$ cat src/rtl/muldiv_unit.sv
`default_nettype none
// ============================================================================
// Module   : muldiv_unit
// Purpose  : Multi-cycle signed/unsigned multiply and divide unit that owns
//            the HI/LO result registers. Operands are reduced to magnitudes
//            at launch. One shift-add (multiply) or restoring-subtract
//            (divide) step runs per cycle. The sign is restored in a final
//            FIX cycle.
// Ports    : clk, reset (async, active-high)
//            start, op[1:0], a, b    launch handshake and operands
//            flush                   abort the operation in flight
//            hi_wr, lo_wr, wr_data   direct HI/LO writes while idle
//            busy, done, div_by_zero status; div_by_zero is valid with done
//            hi, lo                  HI/LO registers
// Options  : MULDIV_EARLY_OUT_EN - multiply leaves CALC once the remaining
//            multiplier bits are zero, and divide-by-zero leaves CALC after
//            one step. Results are identical with and without it.
// Revision : 1.0 - initial release
// ============================================================================
module muldiv_unit #(
    parameter int WIDTH = 32
) (
    input  logic             clk,
    input  logic             reset,
    input  logic             start,
    input  logic [1:0]       op,
    input  logic [WIDTH-1:0] a,
    input  logic [WIDTH-1:0] b,
    input  logic             flush,
    input  logic             hi_wr,
    input  logic             lo_wr,
    input  logic [WIDTH-1:0] wr_data,
    output logic             busy,
    output logic             done,
    output logic             div_by_zero,
    output logic [WIDTH-1:0] hi,
    output logic [WIDTH-1:0] lo
);

    localparam int              c_CW       = $clog2(WIDTH + 1);
    localparam logic [c_CW-1:0] c_CNT_LOAD = c_CW'(WIDTH);
    localparam logic [c_CW-1:0] c_CNT_ONE  = c_CW'(1);

    localparam logic [1:0] c_ST_IDLE = 2'd0;
    localparam logic [1:0] c_ST_CALC = 2'd1;
    localparam logic [1:0] c_ST_FIX  = 2'd2;

    logic [1:0]       r_state, w_state_next;
    logic [c_CW-1:0]  r_cnt, w_cnt_next;
    logic             r_is_div, r_neg_q, r_neg_r, r_dbz;
    logic [WIDTH-1:0] r_a;
    // r_acc : product high half (multiply) or partial remainder (divide)
    // r_mq  : multiplier shifting out / product low half shifting in, or
    //         dividend shifting out / quotient shifting in
    // r_opnd: |multiplicand| or |divisor|
    logic [WIDTH-1:0] r_acc, r_mq, r_opnd;
    logic [WIDTH-1:0] r_hi, r_lo;
    logic             r_done, r_dbz_out;

    // ---------------- launch: operand magnitudes and sign flags ------------
    logic             w_accept, w_a_neg, w_b_neg;
    logic [WIDTH-1:0] w_a_mag, w_b_mag;

    assign w_a_neg  = ~op[0] & a[WIDTH-1];
    assign w_b_neg  = ~op[0] & b[WIDTH-1];
    // The most-negative value maps to 2**(WIDTH-1), which still fits as unsigned.
    assign w_a_mag  = w_a_neg ? -a : a;
    assign w_b_mag  = w_b_neg ? -b : b;
    // A flush in the same cycle wins over start.
    assign w_accept = (r_state == c_ST_IDLE) & start & ~flush;

    // ---------------- one iteration step ----------------------------------
    logic [WIDTH:0]   w_mul_sum, w_div_shift;
    logic [WIDTH-1:0] w_div_sub, w_acc_next, w_mq_next;
    logic             w_div_ge, w_calc_last;

    assign w_mul_sum   = {1'b0, r_acc} + (r_mq[0] ? {1'b0, r_opnd} : '0);
    assign w_div_shift = {r_acc, r_mq[WIDTH-1]};
    assign w_div_ge    = (w_div_shift >= {1'b0, r_opnd});
    // The difference is below the divisor when taken, so WIDTH bits suffice.
    assign w_div_sub   = w_div_shift[WIDTH-1:0] - r_opnd;

    assign w_acc_next  = r_is_div ? (w_div_ge ? w_div_sub : w_div_shift[WIDTH-1:0])
                                  : w_mul_sum[WIDTH:1];
    assign w_mq_next   = r_is_div ? {r_mq[WIDTH-2:0], w_div_ge}
                                  : {w_mul_sum[0], r_mq[WIDTH-1:1]};
    assign w_cnt_next  = r_cnt - c_CNT_ONE;

    // ---------------- result formation ------------------------------------
    logic [2*WIDTH-1:0] w_prod_mag, w_prod;
    logic [WIDTH-1:0]   w_quo, w_rem, w_hi_res, w_lo_res;

`ifdef MULDIV_EARLY_OUT_EN
    logic [WIDTH-1:0] w_rem_mask;

    // The low w_cnt_next bits of r_mq still hold unconsumed multiplier bits.
    assign w_rem_mask  = ~({WIDTH{1'b1}} << w_cnt_next);
    assign w_calc_last = (w_cnt_next == '0) |
                         (r_is_div ? r_dbz : ((w_mq_next & w_rem_mask) == '0));
    // After an early exit the product still sits r_cnt places to the left.
    assign w_prod_mag  = {r_acc, r_mq} >> r_cnt;
`else
    assign w_calc_last = (w_cnt_next == '0);
    assign w_prod_mag  = {r_acc, r_mq};
`endif

    assign w_prod   = r_neg_q ? -w_prod_mag : w_prod_mag;
    assign w_quo    = r_neg_q ? -r_mq : r_mq;
    assign w_rem    = r_neg_r ? -r_acc : r_acc;
    assign w_hi_res = r_is_div ? (r_dbz ? r_a : w_rem) : w_prod[2*WIDTH-1:WIDTH];
    assign w_lo_res = r_is_div ? (r_dbz ? '1 : w_quo) : w_prod[WIDTH-1:0];

    // ---------------- control FSM -----------------------------------------
    always_ff @(posedge clk or posedge reset) begin
        if (reset) begin
            r_state <= c_ST_IDLE;
        end else begin
            r_state <= w_state_next;
        end
    end

    always_comb begin
        w_state_next = r_state;
        case (r_state)
            c_ST_IDLE: if (w_accept) w_state_next = c_ST_CALC;
            c_ST_CALC: begin
                if (flush)            w_state_next = c_ST_IDLE;
                else if (w_calc_last) w_state_next = c_ST_FIX;
            end
            c_ST_FIX:  w_state_next = c_ST_IDLE;
            default:   w_state_next = c_ST_IDLE;
        endcase
    end

    // ---------------- datapath and result registers -----------------------
    always_ff @(posedge clk or posedge reset) begin
        if (reset) begin
            r_cnt     <= '0;
            r_is_div  <= 1'b0;
            r_neg_q   <= 1'b0;
            r_neg_r   <= 1'b0;
            r_dbz     <= 1'b0;
            r_a       <= '0;
            r_acc     <= '0;
            r_mq      <= '0;
            r_opnd    <= '0;
            r_hi      <= '0;
            r_lo      <= '0;
            r_done    <= 1'b0;
            r_dbz_out <= 1'b0;
        end else begin
            r_done    <= 1'b0;
            r_dbz_out <= 1'b0;
            case (r_state)
                c_ST_IDLE: begin
                    if (w_accept) begin
                        r_is_div <= op[1];
                        r_neg_q  <= w_a_neg ^ w_b_neg;
                        r_neg_r  <= w_a_neg;
                        r_dbz    <= op[1] & (b == '0);
                        r_a      <= a;
                        r_acc    <= '0;
                        r_mq     <= op[1] ? w_a_mag : w_b_mag;
                        r_opnd   <= op[1] ? w_b_mag : w_a_mag;
                        r_cnt    <= c_CNT_LOAD;
                    end else begin
                        if (hi_wr) r_hi <= wr_data;
                        if (lo_wr) r_lo <= wr_data;
                    end
                end
                c_ST_CALC: begin
                    if (!flush) begin
                        r_acc <= w_acc_next;
                        r_mq  <= w_mq_next;
                        r_cnt <= w_cnt_next;
                    end
                end
                c_ST_FIX: begin
                    if (!flush) begin
                        r_hi      <= w_hi_res;
                        r_lo      <= w_lo_res;
                        r_done    <= 1'b1;
                        r_dbz_out <= r_dbz;
                    end
                end
                default: ;
            endcase
        end
    end

    assign busy        = (r_state != c_ST_IDLE);
    assign done        = r_done;
    assign div_by_zero = r_dbz_out;
    assign hi          = r_hi;
    assign lo          = r_lo;

endmodule
`default_nettype wire
$ cat config.mk
export PLATFORM = ihp-sg13g2
export DESIGN_NAME = muldiv_unit
export DESIGN_NICKNAME = d
export VERILOG_FILES = /design/src/rtl/muldiv_unit.sv
export SDC_FILE = /design/constraint.sdc
export NUM_CORES = 1
export LEC_CHECK = 0
export BUFFER_PORTS_ARGS = -buffer_cell sg13g2_buf_2
export CAP_MARGIN = 30
export CORE_MARGIN = 18
export CORE_UTILIZATION = 35
export CTS_CLUSTER_DIAMETER = 50
export DETAILED_ROUTE_END_ITERATION = 8
export PLACE_DENSITY = 0.53
export SYNTH_ARGS = -nofsm -noshare
export SYNTH_HDL_FRONTEND = slang
export SYNTH_SLANG_ARGS = --single-unit
$ cat constraint.sdc
create_clock -name clk -period 10 [get_ports clk]
set_input_delay 0.5 -clock clk [delete_from_list [all_inputs] [get_ports clk]]
set_output_delay 0.5 -clock clk [all_outputs]
set_load 0.1 [all_outputs]
* Yosys cells after proc, flatten, opt, wreduce, memory -nomap -nowiden
Cells that the tools add are included.
** Word-level totals
- Flip-flop bits (word level) :: 206
- Bits in latches :: 0
- Bits in writable memories :: 0
- Bits in read-only memories :: 0
- Bits of input ports :: 104
- Output and inout port bits :: 67
- Word-level logic and storage cells :: 91
- Memories kept :: 0
** Cells by class
- Add/subtract/negate cells :: 8
- $mul :: 0
- Div/mod/pow operators :: 0
- Magnitude comparators :: 1
- Equality and inequality tests :: 9
- Shifts and indexed selects :: 0
- Muxes and demuxes :: 40
- Bitwise gates (word level) :: 8
- Reductions and logical operators :: 11
** Operator list (count)
- 32-bit 2-to-1 mux :: 24
- 32-bit one-hot mux with 2 select lines :: 4
- 32-bit negation :: 4
- 64-bit 2-to-1 mux :: 1
- 64-bit negation :: 1
- 32-bit by 32-bit adder with 33-bit output :: 1
- 33-bit by 32-bit greater-or-equal comparator with 1-bit output :: 1
- 32-bit logical NOT :: 1
- 32-bit subtractor :: 1
- 6-bit 2-to-1 mux :: 2
- 2-bit != test, second input constant :: 6
- 6-bit one-hot mux with 2 select lines :: 1
- 4-bit AND reduction :: 2
- 6-bit logical NOT :: 1
- 2-bit 2-to-1 mux :: 3
- 2-bit nonzero test :: 3
- 6-bit by 1-bit subtractor with 6-bit output, second input constant :: 1
- 1-bit bitwise AND :: 5
- 1-bit 2-to-1 mux :: 4
- 2-bit one-hot mux with 2 select lines :: 1
- 2-bit AND reduction :: 2
- 3-bit != test, second input constant :: 1
- 3-bit AND reduction :: 1
- 2-bit by 1-bit equality test with 1-bit output, second input constant :: 1
- 4 further kinds :: 5

* Longest topological paths before layout
Gate-level depths: netlist (run 1).
- Depth after elaboration :: 6
- Mapped depth :: 19
- Gate-level depth less buffers :: 12

* Worst setup path before layout (run 1)
OpenSTA, ideal clock, no wires.
- Path type :: input port to flip-flop
- Start :: input port b[1]
- End :: register r_mq[30]
- Setup time :: 130 ps
- Data arrival time :: 2362 ps
- Required time :: 9870 ps
- Setup slack :: 7508 ps
- Stages :: 16
- Path buffers :: 4
- Path through :: buf_8 > or4_1 > buf_4 > nor4_2 > nand4_1 > nor4_2 > nand4_1 > buf_4 > or4_1 > buf_4 > nor3_2 > nand2b_2 > nand2_2 > xnor2_1 > a221oi_1 > a22oi_1
** On the way
- Longest elaborated chain between the ends :: 5
** Ends and longest elaborated chain
- start: declaration :: line 28 : input logic [WIDTH-1:0] b,
- 32-bit negation :: line 68 : assign w_b_mag = w_b_neg ? -b : b;
- 32-bit 2-to-1 mux :: line 68
- 32-bit 2-to-1 mux :: line 163 : r_mq <= op[1] ? w_a_mag : w_b_mag;
- 32-bit 2-to-1 mux :: line 156 : if (w_accept) begin
- 32-bit one-hot mux with 2 select lines :: line 154 : case (r_state)
- end signal: assignment :: line 163
- end signal: assignment :: line 174 : r_mq <= w_mq_next;
- end: declaration :: line 56 : logic [WIDTH-1:0] r_acc, r_mq, r_opnd;
No other way between the ends. The select of a mux whose other input is x is not followed.
A chain may end at the register's enable or synchronous reset.

* Worst setup path in the final report (run 1)
- Start :: register r_mq[0]
- End :: register r_acc[29]
** On the way
- Longest elaborated chain between the ends :: 5
** Ends and longest elaborated chain
- 32-bit 2-to-1 mux :: line 77 : assign w_mul_sum = {1'b0, r_acc} + (r_mq[0] ? {1'b0, r_opnd} : '0);
- 32-bit by 32-bit adder with 33-bit output :: line 77
- 32-bit 2-to-1 mux :: line 83 : assign w_acc_next = r_is_div ? (w_div_ge ? w_div_sub : w_div_shift[WIDTH-1:0])
- 32-bit 2-to-1 mux :: line 172 : if (!flush) begin
- 32-bit one-hot mux with 2 select lines :: line 154
- end signal: assignment :: line 173 : r_acc <= w_acc_next;
- end: declaration :: line 56
No other way between the ends. The select of a mux whose other input is x is not followed.

==> qor.csv, run 1 <==
metric,value,unit
status,"complete, no violations",
Max VDD drop,0.00796,V
DR iter-0 viols,1692,
worst hold path type,register to register,
setup bufs post-CTS,0,
Max Cap Viol,0,
DRT Pass-1 Iters,5,
post-CTS sizing,0,
cts bufs inserted,55,
most common cell in the netlist,o21ai_1,
"Req. time, crit path",10.16,ns
# Taps,0,
Final WS setup,6.60,ns
register area,10100,um2
Initial Util,35.5,%
endpoints failing setup,0,
syn_nets,2761,
share of layout cells above drive strength 1,9.21,%
Yosys warning count,1,
# rows,81,
pwr dens,132,nW/um2
total power draw,4.97,mW
reg2reg path depth,19,
P_leak,3750,nW
Clock transition at path regs,0.02,ns
final period demand of the worst path,3.40,ns
CP Launch Point,r_mq[0],
max-fanout violation count,0,
vias,20000,
multi-input gate area in the final layout,20200,um2
Unique masters post-synth,35,
Post-Syn Area,33600,um2
Hold Buf Count CTS,0,
CTS max path bufs,3,
Via density,7.01,
drt drc,0,
root buffer cell,buf_16,
CP arrival,3.56,ns
post-route clock period utilization,34.0,%
GRT Util Overall,11.0,%
Worst-Margin Slew,0.661,ns
Synth-to-Final Area Change,12.0,%
GRT overflow,0,
number of fill cells in the layout,6129,
Slew HR,73.6,%
global-route wire length before repair,151000,um
clock sink total,206,
setup TNS,0,ns
Max H-tree Level,3,
Fin. Hold Viols,0,
HPWL Detailed,86800,um
Worst-Skew Late Latency,0.28,ns
Yosys reg bits,206,
synth cell count leaders,"o21ai_1, buf_1, nand2_1",
nets@finish,2928,
Final Max Slew Viols,0,
main flop type after synthesis,dfrbpq_1,
Mean Syn Cell Area,12.6,um2
Core Region,94600,um2
Die Area,120000,um2
pre-CTS worst setup slack,6.68,ns
fmax,0.294,GHz
cells after synthesis,2657,
startpoint types,register,
final core utilization,39.7,%
worst r2r src,r_mq[0],
worst setup path class,register to register,
Yosys top cell by area,dfrbpq_1,
compound-cell area share of the yosys netlist,23.6,%
Synth top area share,30.1,%
RSZ-0062 raised after global routing,false,
largest net degree at the start of global routing,9,
ANT nets after route,0,
register area share after synthesis,30.1,%
Die X,346,um
antenna violations before repair,0,
vias in the first global route,19300,
Simple-Gate Fraction of Synth Area,24.3,%
final wirelength,104000,um
synth top area cells,"dfrbpq_1, o21ai_1, buf_1, a21oi_1, nand2_1",
reg2reg end,r_acc[29],
xor and xnor area share after synthesis,9.42,%
Port Buffers,170,
Die H,346,um
Critical Path Fanout Max,8,
Worst Skew,0.00949,ns
Worst Setup EP,r_acc[29],
drt wl/cell,36.6,um
main combinational cell family by area after synthesis,simple AND/OR/NAND/NOR gates,
CTS tree,done,
r2r setup slk,6.60,ns
Setup crit end kind,register,
post-synthesis mux area share,2.70,%
routability cong.,0.526,
number of diodes,0,
I/O pins,171,
power breakdown:
group          total, mW  switching (mW)  internal (mW)
Clock               1.35           0.373          0.979
Sequential          1.66           0.228           1.43
Combinational       1.96            1.29          0.674
cell usage in the layout, fill, tap and decap left out, drive strengths merged:
cell and count:
nand3 93, buf 533, nand2b 80, nor3 62, xnor2 127, a21oi 230, and4 8, xor2 91
a221oi 68, or3 11, and2 33, nor2 211, or2 37, nor4 28, and3 15, nand3b 14
nand2 255, mux2 50, o21ai 346, nor2b 66, inv 115, nand4 18, a22oi 70, dfrbpq 206
a21o 74, or4 14
routing by layer:
layer   vias to the layer above  routed length, um  track usage, %
Metal1                     9564                  -               -
Metal2                     9546              50700            26.5
Metal3                      886              46800            17.8
Metal4                       15               6660           0.588
Metal5                        -                266          0.0873
cell type report:
class / instances / area share [%]
multi-input combinational: 2001 / 53.6
sequential: 206 / 26.8
clock buffer: 72 / 8.10
timing repair buffer: 461 / 9.72
clock inverter: 16 / 0.309
inverter: 99 / 1.44
cell families after synthesis:
logic type             count (synthesis)
AND/OR/NAND/NOR                      945
AO/OA/AOI/OAI                        788
buffers and inverters                450
XOR/XNOR                             218
flip-flops                           206
multiplexers                          50
worst max-delay path, cell delays in order (launching register included):
cell and delay (ns):
dfrbpq_1 0.22, buf_1 0.20, buf_1 0.20, buf_1 0.19, buf_1 0.18, buf_1 0.19
buf_1 0.17, buf_1 0.14, and2_1 0.13, xnor2_1 0.12, or3_1 0.20, nor3_1 0.17
or2_1 0.15, o21ai_1 0.08, a221oi_1 0.37, o21ai_1 0.14, nand4_1 0.13, a21o_1 0.10
nand3_1 0.07, or3_1 0.13
sequential cells by signal, summed over array words and instances, names as in the netlist:
signal	cells
hi	32
lo	32
r_a	32
r_acc	32
r_mq	32
r_opnd	32
r_cnt	6
r_state	2
div_by_zero	1
done	1
r_dbz	1
r_is_div	1
r_neg_q	1
r_neg_r	1
per-stage QoR:
| stage | std cells | cell area, um2 | hold WS [ns] |
|---|---|---|---|
| floorplan | 2657 | 33600 | 0.260 |
| global route | 2855 | 37600 | 0.300 |
| finish | 2855 | 37600 | 0.284 |
| global placement | 2767 | 34400 | 0.277 |
| CTS | 2855 | 37600 | 0.284 |
| detailed placement | 2767 | 34400 | 0.277 |
worst min path at each step:
stage                     from          to  depth (start not counted)
finish                  lo[11]      lo[11]                          2
detailed placement      lo[31]      lo[31]                          2
CTS                     lo[31]      lo[31]                          2
global placement    r_opnd[15]  r_opnd[15]                          2
floorplan              r_a[21]     r_a[21]                          2
global route            lo[31]      lo[31]                          2
Note: power is estimated with default switching activity, not from simulation.
==> run 2: changes to the inputs <==
Clock period 10 ns to 3.25 ns, I/O delays scaled along.
==> qor.csv, run 2 (synthesis results as in run 1) <==
metric,value,unit,change
most frequent cells in the layout,"o21ai_1, buf_1, nand2_1",,
multi-input gate area in the final layout,20200,um2,unchanged
CTS max path bufs,3,,unchanged
Critical Path Fanout Max,8,,unchanged
reg2reg path depth,15,,-4
Initial Util,35.5,%,unchanged
DR iter-0 viols,1545,,-8.7%
number of diodes,0,,unchanged
GRT overflow,0,,unchanged
clock share of power,28.1,%,+0.9 points
delay of the slowest critical-path stage,0.39,ns,+0.02 ns
startpoint types,register,,
DRT Pass-1 Iters,5,,unchanged
vias in the first global route,19200,,-0.83%
final wirelength,105000,um,+0.11%
endpoints failing setup,0,,unchanged
ANT nets after route,0,,unchanged
r2r setup slk,0.32,ns,-6.28 ns
Core Region,94600,um2,unchanged
switch share,37.5,%,-0.41 points
RSZ-0062 raised after global routing,false,,
drt wl/cell,36.2,um,-0.99%
fmax,0.342,GHz,+16%
# Taps,0,,unchanged
worst hold path depth,3,,+1
CP max-delay cell,a221oi_1,,
Max H-tree Level,3,,unchanged
vias,19900,,-0.54%
setup bufs post-CTS,0,,unchanged
"Req. time, crit path",3.40,ns,-6.76 ns
final period demand of the worst path,2.93,ns,-0.473 ns
reg2reg end,r_acc[29],,
Clock transition at path regs,0.02,ns,about the same
Int Power,9.78,mW,+220%
Via density,6.89,,-1.6%
Port Buffers,170,,unchanged
"Cell Chain, Critical Path","buf_2, buf_2, buf_1, and2_1, xnor2_1, or3_1, nor3_1, or2_1, o21ai_1, a221oi_1, o21ai_1, nand4_1, a21o_1, nand3_1, or3_1",,
pwr dens,411,nW/um2,+210%
Switching Power,5.87,mW,+210%
status,"complete, no violations",,
largest net degree at the start of global routing,9,,unchanged
CP arrival,3.08,ns,-0.48 ns
CTS tree,done,,
"most common cell after layout, fill and taps aside",o21ai_1,,
cts bufs inserted,56,,+1.8%
drt drc,0,,unchanged
worst setup path class,register to register,,
register area,10100,um2,unchanged
Worst Skew,0.0207,ns,+0.0112 ns
Fin. Hold Viols,0,,unchanged
Max VDD drop,0.0102,V,+29%
Max Cap Viol,0,,unchanged
antenna violations before repair,0,,unchanged
P_leak,3720,nW,-0.67%
Hold EP,hi[4],,
# rows,81,,unchanged
root buffer cell,buf_16,,
Worst-Skew Late Latency,0.29,ns,about the same
GRT Util Overall,11.0,%,+0.018 points
nets@finish,2955,,+0.92%
Setup crit end kind,register,,
post-route clock period utilization,90.1,%,+56 points
clock sink total,206,,unchanged
I/O pins,171,,unchanged
min-delay src,wr_data[4],,
HPWL Detailed,87600,um,+0.94%
Comb pwr share,39.5,%,about the same
Die H,346,um,unchanged
Worst-Margin Slew,0.453,ns,-0.209 ns
global-route wire length before repair,151000,um,about the same
setup TNS,0,ns,unchanged
Die Area,120000,um2,unchanged
share of layout cells above drive strength 1,9.84,%,+0.63 points
Hold Buf Count CTS,0,,unchanged
worst hold slack,0.0884,ns,-0.196 ns
routability cong.,0.542,,+2.9%
Final Max Slew Viols,0,,unchanged
Slew HR,81.9,%,+8.3 points
number of fill cells in the layout,6128,,-0.016%
part of the power in registers,32.4,%,-1.0 points
post-CTS sizing,0,,unchanged
max-fanout violation count,0,,unchanged
Synth-to-Final Area Change,13.4,%,
worst hold path type,input pin to register,,
Die X,346,um,unchanged
worst r2r src,r_mq[0],,
## run 2: changes by cell type in the layout (fill, tap and decap cells not counted), sizes merged
cell / delta
inv: +2
buf: +30
## run 2: power by group through the flow
stage	logic [mW]	clock network (mW)	registers, mW
final	6.18	4.40	5.07
after global routing	6.72	4.52	5.16
after CTS	6.10	4.41	5.07
after detailed placement	6.08	0	5.09
after global placement	6.06	0	5.07
after floorplan	4.33	0	5.21
## run 2: worst max-delay path: cells and delay by family (launching register included)
kind            cells  cell delay, ns
simple gates        7            1.07
compound gates      4            0.74
buf+inv             3            0.53
flops               1            0.35
xor+xnor            1            0.12
## run 2: worst max path at each step
| stage | from | end | slack [ns] | cells after the start |
|---|---|---|---|---|
| 2_1_floorplan | r_opnd[1] | r_acc[24] | 1.08 | 17 |
| 3_3_place_gp | r_mq[0] | r_acc[27] | 0.51 | 16 |
| 3_5_place_dp | r_mq[0] | r_acc[29] | 0.41 | 15 |
| 4_1_cts | r_mq[0] | r_acc[29] | 0.38 | 15 |
| 5_1_grt | r_mq[0] | r_acc[29] | 0.11 | 15 |
| 6_report | r_mq[0] | r_acc[29] | 0.32 | 15 |
## run 2: layer usage
metal   GRT usage, %  routed length, um
Metal4         0.595               6690
Metal3          17.8              46800
Metal2          26.7              50900
Metal5        0.0394                234
## run 2: final cells by class
| type | count | share of cell area [%] |
|---|---|---|
| inverter | 99 | 1.42 |
| clock buffer | 76 | 8.54 |
| timing repair buffer | 487 | 10.2 |
| clock inverter | 18 | 0.348 |
| sequential | 206 | 26.5 |
| multi-input combinational | 2001 | 52.9 |
## run 2: through the flow
step	setup WS [ns]	utilization, %	area, um2	total power [mW]	std cells
6_report	0.322	40.2	38100	15.7	2887
5_1_grt	0.115	40.2	38100	16.4	2887
4_1_cts	0.384	40.2	38100	15.6	2887
3_5_place_dp	0.409	36.7	34700	11.2	2793
3_3_place_gp	0.507	36.7	34700	11.1	2793
2_1_floorplan	1.08	-	33600	9.54	2657
==> run 3: changes to the inputs <==
Settings changed: ABC_AREA set to 1, PLACE_DENSITY 0.53 to 0.54.
==> qor.csv, run 3 <==
metric,value,unit,change
status,"finished, violations left",,
failing checks,negative setup slack,,
Via density,6.30,,-8.5%
Die Area,108000,um2,-9.3%
Crit path buffers/inverters,14,,+11
register area share after synthesis,33.5,%,+3.5 points
Yosys warning count,1,,unchanged
number of fill cells in the layout,5427,,-11%
endpoints failing setup,66,,+66
P_leak,3100,nW,-17%
CP max-delay cell,dfrbpq_2,,
Critical Path Fanout Max,3,,-5
Max VDD drop,0.0195,V,+91%
RSZ-0062 raised after global routing,true,,
GRT Util Overall,12.2,%,+1.2 points
Max Cap Viol,0,,unchanged
main flop type after synthesis,dfrbpq_1,,
Hold Buf Count CTS,0,,unchanged
max-fanout violation count,0,,unchanged
clock share of power,18.9,%,-9.2 points
largest net degree at the start of global routing,9,,unchanged
startpoint types,register,,
post-route clock period utilization,116,%,+26 points
"most used cell, CP",nor2_2,,
# Taps,0,,unchanged
Slew HR,77.3,%,-4.6 points
drt drc,0,,unchanged
root buffer cell,buf_16,,
Synth-to-Final Area Change,28.7,%,
final period demand of the worst path,3.78,ns,+0.853 ns
Mean Syn Cell Area,11.7,um2,-7.3%
CP arrival,3.92,ns,+0.84 ns
DR iter-0 viols,1641,,+6.2%
Setup crit end kind,register,,
cells after synthesis,2572,,-3.2%
synth top area cells,"dfrbpq_1, o21ai_1, a21oi_1, nand2_1, inv_1",,
Metal2 WL,51200,um,+0.58%
critical path's top delay family,simple AND/OR/NAND/NOR gates,,
Metal3 routed WL,42700,um,-8.6%
Fin. Hold Viols,0,,unchanged
Worst-Margin Slew,0.568,ns,+0.115 ns
syn_nets,2676,,-3.1%
Placed Cells,3042,,+8.9%
CTS max path bufs,3,,unchanged
"Req. time, crit path",3.39,ns,about the same
routability cong.,0.539,,-0.48%
CTS tree,done,,
part of the power in registers,30.8,%,-1.6 points
final wirelength,103000,um,-1.5%
most frequent cells in the layout,"buf_1, nand2_1, o21ai_1",,
Final WS setup,-0.531,ns,-0.853 ns
total power draw,18.4,mW,+18%
highest routed layer,Metal5,,
Initial Util,35.3,%,-0.14 points
Die H,329,um,-4.7%
Metal4 WL post-DR,8830,um,+32%
worst hold path type,input pin to register,,
"non-filler cells, final",3310,,+15%
Port Buffers,170,,unchanged
Yosys top cell by area,dfrbpq_1,,
HPWL Detailed,83400,um,-4.8%
Synth top area share,33.5,%,+3.5 points
clock sink total,206,,unchanged
DRT Pass-1 Iters,7,,+2
Worst-Skew Late Latency,0.28,ns,about the same
most common cell in the netlist,nand2_1,,
global-route wire length before repair,149000,um,-1.3%
final core utilization,45.5,%,+5.3 points
cts bufs inserted,43,,-23%
share of layout cells above drive strength 1,12.8,%,+3.0 points
switch share,43.3,%,+5.7 points
antenna violations before repair,0,,unchanged
r2r setup slk,-0.53,ns,-0.85 ns
vias in the first global route,19400,,+1.4%
Unique masters post-synth,31,,-11%
pwr dens,475,nW/um2,+16%
Switching Power,7.97,mW,+36%
synth cell count leaders,"nand2_1, o21ai_1, a21oi_1",,
Clock transition at path regs,0.02,ns,about the same
worst setup path class,register to register,,
drt wl/cell,31.1,um,-14%
vias,20900,,+4.9%
Worst Skew,0.00672,ns,-0.0140 ns
Core Region,85200,um2,-10%
pre-CTS worst setup slack,-0.327,ns,-0.736 ns
delay of the slowest critical-path stage,0.18,ns,-0.21 ns
# rows,77,,-4.9%
Post-Syn Area,30100,um2,-10%
Die X,329,um,-4.7%
nets@finish,3387,,+15%
Comb pwr share,50.2,%,+11 points
Max H-tree Level,3,,unchanged
fmax,0.264,GHz,-23%
GRT overflow,0,,unchanged
Yosys reg bits,206,,unchanged
"most common cell after layout, fill and taps aside",buf_1,,
Int Power,10.5,mW,+6.9%
ANT nets after route,0,,unchanged
I/O pins,171,,unchanged
number of diodes,0,,unchanged
Final Max Slew Viols,0,,unchanged
run 3: path summary, 6_finish.rpt:
check,startpoint,to,cells past startpoint
min in group asynchronous,reset,r_mq[12],2
worst min-delay path,a[7],r_a[7],3
worst max-delay path,r_mq[0],hi[15],45
worst max register to register,r_mq[0],hi[15],45
worst min register to register,r_cnt[0],r_cnt[0],2
max in group asynchronous,reset,r_opnd[20],6
run 3: layout make-up:
| type | instances | area, um2 | area share (%) |
|---|---|---|---|
| Sequential cell | 206 | 10100 | 26.0 |
| Inverter | 314 | 1790 | 4.63 |
| Clock buffer | 56 | 2500 | 6.44 |
| Multi-Input combinational cell | 1849 | 17200 | 44.3 |
| Timing Repair Buffer | 869 | 7080 | 18.3 |
| Clock inverter | 16 | 116 | 0.299 |
run 3: worst min-delay path: stages:
cell and delay (ns):
buf_2 0.06, nand2_1 0.04, o21ai_1 0.04
run 3: metal layers:
layer	track usage [%]	vias to the layer above
Metal1	-	10100
Metal2	30.7	9679
Metal3	18.2	1038
Metal4	1.18	12
Metal5	0.0982	-
run 3: timing repair:
action                                  CTS  global route
pin swaps                                 7            68
endpoints found under the setup margin   65            86
resized for setup                        58           104
setup buffers                           157           119
run 3: cells by family (layout without fill, tap and decap cells):
logic type / after synthesis / in the layout / share of synthesized area, %
flops: 206 / 206 / 33.5
xor+xnor: 97 / 97 / 4.68
compound gates: 818 / 818 / 25.9
buf+inv: 517 / 1255 / 11.0
simple gates: 934 / 934 / 25.0
run 3: power groups by stage:
stage / Clock [mW] / Combinational [mW] / Sequential (mW)
finish: 3.49 / 9.26 / 5.69
global placement: 0 / 8.45 / 5.69
global route: 3.61 / 10.1 / 5.79
floorplan: 0 / 4.72 / 6.52
detailed placement: 0 / 8.54 / 5.70
CTS: 3.49 / 8.75 / 5.69
run 3: through the flow:
stage,hold WS (ns),area [um2],setup TNS [ns]
floorplan,0.221,30100,-2.21
global placement,0.283,33900,-7.30
detailed placement,0.291,33900,-13.04
CTS,0.0212,38000,-5.77
global route,0.0238,38800,-37.45
finish,0.0691,38800,-17.15
